## src/rtl/i2s_sample_tx_if.sv

```systemverilog
// Sample handshake between the oscillator/mixer stream and the I2S transmitter.
interface i2s_sample_tx_if;
    logic signed [16:0] sample;
    logic               sampleValid;
    logic               sampleReady;

    modport master (output sample, output sampleValid, input sampleReady);
    modport slave  (input sample, input sampleValid, output sampleReady);
endinterface

```

## src/rtl/i2s_sample_tx.sv

```systemverilog
// Purpose: serialise mono 17-bit samples as saturated 16-bit I2S (Philips) frames, L=R.
// Latency: a held sample is loaded at the next frame start (k=1 fall event), then sent MSB first.
// Backpressure: one-entry holding register; sampleReady is registered and means "empty".
module i2s_sample_tx #(
    parameter int BCLK_DIV  = 4,
    parameter int SLOT_BITS = 16
) (
    input  logic            clk,
    input  logic            rst,
    input  logic            en,
    i2s_sample_tx_if.slave  s_if,
    output logic            bclk,
    output logic            lrclk,
    output logic            sdata,
    output logic            underrun
);
    localparam int DW = $clog2(BCLK_DIV);
    localparam int KW = $clog2(2 * SLOT_BITS);
    localparam int PW = KW - 1;
    localparam logic [DW-1:0] DIV_LAST = DW'(BCLK_DIV - 1);

    logic [DW-1:0]        r_div;
    logic [KW-1:0]        r_k;
    logic                 r_bclk;
    logic                 r_lrclk;
    logic                 r_sdata;
    logic                 r_underrun;
    logic                 r_ready;
    logic signed [16:0]   r_hold;
    logic [15:0]          r_frame;

    logic                 w_term;
    logic                 w_fall;
    logic                 w_load;
    logic                 w_xfer;
    logic [KW-1:0]        w_k_next;
    logic [15:0]          w_frame_next;
    logic [SLOT_BITS-1:0] w_slot;
    logic [PW-1:0]        w_pos;
    logic                 w_sd;

    function automatic logic [15:0] sat16(input logic signed [16:0] v);
        if (!v[16] && v[15]) begin
            return 16'h7FFF;
        end else if (v[16] && !v[15]) begin
            return 16'h8000;
        end else begin
            return v[15:0];
        end
    endfunction

    // Bit position within the slot is (k_new-1), which is simply the old k.
    always_comb begin
        w_term       = (r_div == DIV_LAST);
        w_fall       = en && w_term && r_bclk;
        w_k_next     = r_k + 1'b1;
        w_load       = w_fall && (w_k_next == KW'(1));
        w_xfer       = s_if.sampleValid && r_ready;
        w_frame_next = r_frame;
        if (w_load) begin
            w_frame_next = r_ready ? 16'h0000 : sat16(r_hold);
        end
        w_slot = SLOT_BITS'(w_frame_next) << (SLOT_BITS - 16);
        w_pos  = r_k[PW-1:0];
        w_sd   = w_slot[~w_pos];
    end

    always_ff @(posedge clk or negedge rst) begin
        if (!rst) begin
            r_div      <= '0;
            r_k        <= '1;
            r_bclk     <= 1'b0;
            r_lrclk    <= 1'b0;
            r_sdata    <= 1'b0;
            r_underrun <= 1'b0;
            r_ready    <= 1'b1;
            r_hold     <= '0;
            r_frame    <= '0;
        end else begin
            r_underrun <= w_load && r_ready;

            // A new transfer wins over the load's emptying, so the register stays full.
            if (w_xfer) begin
                r_hold  <= s_if.sample;
                r_ready <= 1'b0;
            end else if (w_load && !r_ready) begin
                r_ready <= 1'b1;
            end

            if (!en) begin
                r_div   <= '0;
                r_k     <= '1;
                r_bclk  <= 1'b0;
                r_lrclk <= 1'b0;
                r_sdata <= 1'b0;
                r_frame <= '0;
            end else begin
                if (w_term) begin
                    r_div  <= '0;
                    r_bclk <= ~r_bclk;
                end else begin
                    r_div <= r_div + 1'b1;
                end
                if (w_fall) begin
                    r_k     <= w_k_next;
                    r_lrclk <= w_k_next[KW-1];
                    r_sdata <= w_sd;
                    r_frame <= w_frame_next;
                end
            end
        end
    end

    assign s_if.sampleReady = r_ready;
    assign bclk             = r_bclk;
    assign lrclk            = r_lrclk;
    assign sdata            = r_sdata;
    assign underrun         = r_underrun;
endmodule
```

## src/flat_wrapper.sv

```systemverilog
// flat-port wrapper written by rule: the top's interface ports become plain ports
module i2s_sample_tx_flat 
#(
    parameter int BCLK_DIV  = 4,
    parameter int SLOT_BITS = 16
)
  (clk, rst, en, bclk, lrclk, sdata, underrun, s_if_sample, s_if_sampleValid, s_if_sampleReady);
  i2s_sample_tx_if s_if_i ();
  input  logic clk;
  input  logic rst;
  input  logic en;
  output logic bclk;
  output logic lrclk;
  output logic sdata;
  output logic underrun;
  input wire logic [$bits(s_if_i.sample)-1:0] s_if_sample;
  input wire logic [$bits(s_if_i.sampleValid)-1:0] s_if_sampleValid;
  output wire logic [$bits(s_if_i.sampleReady)-1:0] s_if_sampleReady;
  assign s_if_i.sample = s_if_sample;
  assign s_if_i.sampleValid = s_if_sampleValid;
  assign s_if_sampleReady = s_if_i.sampleReady;
  i2s_sample_tx #(.BCLK_DIV(BCLK_DIV), .SLOT_BITS(SLOT_BITS)) u_core (.clk(clk), .rst(rst), .en(en), .s_if(s_if_i), .bclk(bclk), .lrclk(lrclk), .sdata(sdata), .underrun(underrun));
endmodule
```

## config.mk

```make
export PLATFORM = ihp-sg13g2
export DESIGN_NAME = i2s_sample_tx_flat
export DESIGN_NICKNAME = d
export VERILOG_FILES = /design/src/rtl/i2s_sample_tx_if.sv /design/src/rtl/i2s_sample_tx.sv /design/src/flat_wrapper.sv
export SDC_FILE = /design/constraint.sdc
export NUM_CORES = 1
export LEC_CHECK = 0
export BUFFER_PORTS_ARGS = -buffer_cell sg13g2_buf_1
export CORE_ASPECT_RATIO = 0.7
export CORE_UTILIZATION = 53
export CTS_CLUSTER_SIZE = 7
export DETAILED_ROUTE_END_ITERATION = 10
export PLACE_DENSITY = 0.79
export SLEW_MARGIN = 20
export SYNTH_ARGS = -nofsm -noshare
export SYNTH_HDL_FRONTEND = slang
export SYNTH_SLANG_ARGS = --single-unit
```

## constraint.sdc

```tcl
create_clock -name clk -period 1.54 [get_ports clk]
set_clock_uncertainty 0.1 [all_clocks]
set_input_delay 0.462 -clock clk [delete_from_list [all_inputs] [get_ports clk]]
set_output_delay 0.462 -clock clk [all_outputs]
set_load 0.05 [all_outputs]
```

==> results.py <==
metrics = {
    "cts": {
        "clk-insertion-delay-late_ps": 230,
        "cts_resized": 0,
        "clockRootBuffer": "buf_4",
        "htreeDepth": 3,
        "path_clk_slew_ps": 40,
        "cts_setup_buffers": 0,
        "cts_tree": "done",
        "cts_buffers": 9,
        "cts_buffer_depth": 2,
        "postCtsHoldBufs": 0,
        "clock_sinks": 45,
    },
    "detailed_routing": {
        "wl_metal2_mm": 3.18,
        "drt_iter0_markers": 137,
        "wl_per_cell_um": 23.7,
        "drcViolationCount": 0,
        "metal4_wirelength_um": 136,
        "wl_metal3_mm": 3.07,
        "wirelength_mm": 6.39,
        "firstDrtPassIters": 4,
        "vias": 1636,
        "routed_via_density": 6.06,
        "final_antenna_net_count": 0,
    },
    "global_routing": {
        "grt_pass1_wl_mm": 11.1,
        "grt_pass1_vias": 1814,
        "grt_max_degree": 9,
        "gr-total-overflow": 0,
        "antenna_found_initial": 0,
        "grt.total_usage": 0.0682,
    },
    "timing": {
        "finalCritPeriodShare": 0.926,
        "fmax_mhz": 701,
        "max_slew.worst_pin.slew_ps": 234,
        "hold_ws_ps": 192,
        "tns_ps": 0,
        "rsz0062_at_grt": "no",
        "setup_viol": 0,
        "drv_fanout": 0,
        "min_period_ps": 1430,
        "slew-limit-headroom": 0.907,
        "hold_viol": 0,
        "finalMaxSlewViolations": 0,
    },
    "critical_path": {
        "crit_type": "flip-flop to flip-flop",
        "start_kind": "flip-flop",
        "rr_endpoint": "u_core.r_frame[14]",
        "worst-path-stages": 7,
        "arrival_ps": 1440,
        "cp_common_cell": "buf_2",
        "r2r_cells": 7,
        "reg2reg_from": "u_core.r_div[1]",
        "cp-end-kind": "flip-flop",
        "worst_path_dominant_cell_family": "simple AND/OR/NAND/NOR gates",
        "path_cells": "and3_1 -> nand4_1 -> buf_2 -> buf_2 -> buf_1 -> a21oi_1 -> nor2_1",
        "cp_max_fo": 8,
        "cp_slowest_cell": "nand4_1",
        "cp_num_buf_inv": 3,
        "cp.required_ps": 1550,
        "cp_slowest_stage_delay_ps": 230,
        "r2r_slack_ps": 110,
    },
    "floorplanning": {
        "start_util": 0.562,
        "ios": 26,
        "rows": 18,
        "die_w_um": 137,
        "die_y_um": 107,
        "dieArea_um2": 14700,
        "fp.coreArea_um2": 6920,
        "n_tap_cell": 0,
    },
    "power_and_ir_drop": {
        "leakage_nw": 181,
        "power.density_nw_per_um2": 608,
        "ir_drop_uv": 5610,
    },
    "synthesis": {
        "synthCells": 211,
        "syn_area_um2": 3890,
        "syn_area_per_cell_um2": 18.4,
        "syn_nets": 232,
        "synth.area.top_cells": "dfrbpq_1, mux2_1, nor2_1, a21oi_1, nor3_1",
        "ys_warn_count": 1,
        "synth.distinct_cells": 28,
        "ys_seq_elements": 45,
        "synthDominantCellAreaShare": 0.567,
        "ys_seq_area_frac": 0.567,
        "yosys.area.top_type": "dfrbpq_1",
    },
    "hold_path": {
        "hp-class": "flip-flop to flip-flop",
        "holdCritStartpoint": "u_core.lrclk",
        "min_path_cells": 2,
        "holdPathEnd": "u_core.lrclk",
    },
    "finish": {
        "final_net_count": 290,
        "layout_common_cells": "buf_1, dfrbpq_1, nor2_1",
        "final_common_cell": "buf_1",
        "drive_gt1_frac": 0.0704,
        "diodes": 0,
        "fin_area_um2": 4380,
        "finish.utilization": 0.632,
        "area_growth_pct": 12.5,
    },
    "placed_design": {
        "placed_area_um2": 4230,
        "place_congestion": 0.478,
        "dp_hpwl_mm": 5.03,
        "portBuffers": 25,
    },
    "run": {
        "maxCapViolations": 0,
    },
    "run_status": {
        "status": "complete, no violations",
    },
}
cells in the mapped netlist:
library cell and count:
dfrbpq_1 45, nor2_1 36, a21oi_1 23, mux2_1 18, nor3_1 16, o21ai_1 8, buf_1 7, nand2_1 6
nand3_1 6, inv_1 5, nor4_1 5, nand4_1 4, xnor2_1 4, and2_1 3, buf_2 3, nand2b_1 3
nor2b_1 3, a21o_1 2, and4_1 2, buf_8 2, or3_1 2, xor2_1 2, a221oi_1 1, and3_1 1
buf_4 1, nand2_2 1, nand3b_1 1, or2_1 1
worst max-delay path by stage:
| stage | from | to | slack [ps] |
|---|---|---|---|
| floorplan | u_core.bclk | u_core.sdata | 130 |
| global placement | en | u_core.r_frame[0] | 70 |
| detailed placement | en | u_core.r_frame[14] | 7 |
| CTS | u_core.s_if.sampleReady | s_if_sampleReady | 110 |
| global route | u_core.r_div[1] | u_core.r_frame[2] | 10 |
| finish | u_core.r_div[1] | u_core.r_frame[14] | 110 |
flip-flops by register name (all words and copies together), names as in the netlist:
name	count
u_core.r_div	2
u_core.r_k	5
u_core.r_frame	16
u_core.bclk	1
u_core.r_hold	17
u_core.lrclk	1
u_core.underrun	1
u_core.sdata	1
u_core.s_if.sampleReady	1
cell families (layout without fill, tap and decap cells):
family / after synthesis / after routing / synth area share
XOR/XNOR: 6 / 6 / 0.0224
buffers and inverters: 18 / 77 / 0.0429
flip-flops: 45 / 45 / 0.567
AND/OR/NAND/NOR: 90 / 90 / 0.201
AO/OA/AOI/OAI: 34 / 34 / 0.0826
multiplexers: 18 / 18 / 0.0840
layer usage:
metal	share of wire	track usage	up-vias
Metal5	0	0	-
Metal4	0.021	0	0
Metal1	-	-	885
Metal3	0.48	0.110	23
Metal2	0.50	0.172	728
stage by stage:
stage                     worst slack, ps  total power, mW  std cells
final                                 114             2.66        270
after global routing                 13.0             2.77        270
after global placement               65.7             2.20        258
after floorplan                       128             2.09        211
after detailed placement             7.48             2.21        258
after CTS                             111             2.68        270
where the power goes:
| part | switching, mW | internal, mW |
|---|---|---|
| combinational | 0.156 | 0.157 |
| clock | 0.250 | 0.220 |
| sequential | 0.0706 | 1.81 |
| total | 0.477 | 2.18 |
final cells by class:
| class | count | area, um^2 |
|---|---|---|
| inverter | 5 | 27.2 |
| clock inverter | 3 | 16.3 |
| multi-input combinational | 148 | 1520 |
| fill | 350 | 2550 |
| clock buffer | 9 | 131 |
| timing repair buffer | 60 | 481 |
| sequential | 45 | 2200 |
worst register-to-register path, stage delays in order, from the launching register on:
cell and delay [ps]:
dfrbpq_1 220, and3_1 170, nand4_1 230, buf_2 180
buf_2 120, buf_1 130, a21oi_1 100, nor2_1 50
No activity file was read; power rests on OpenSTA's default activity.
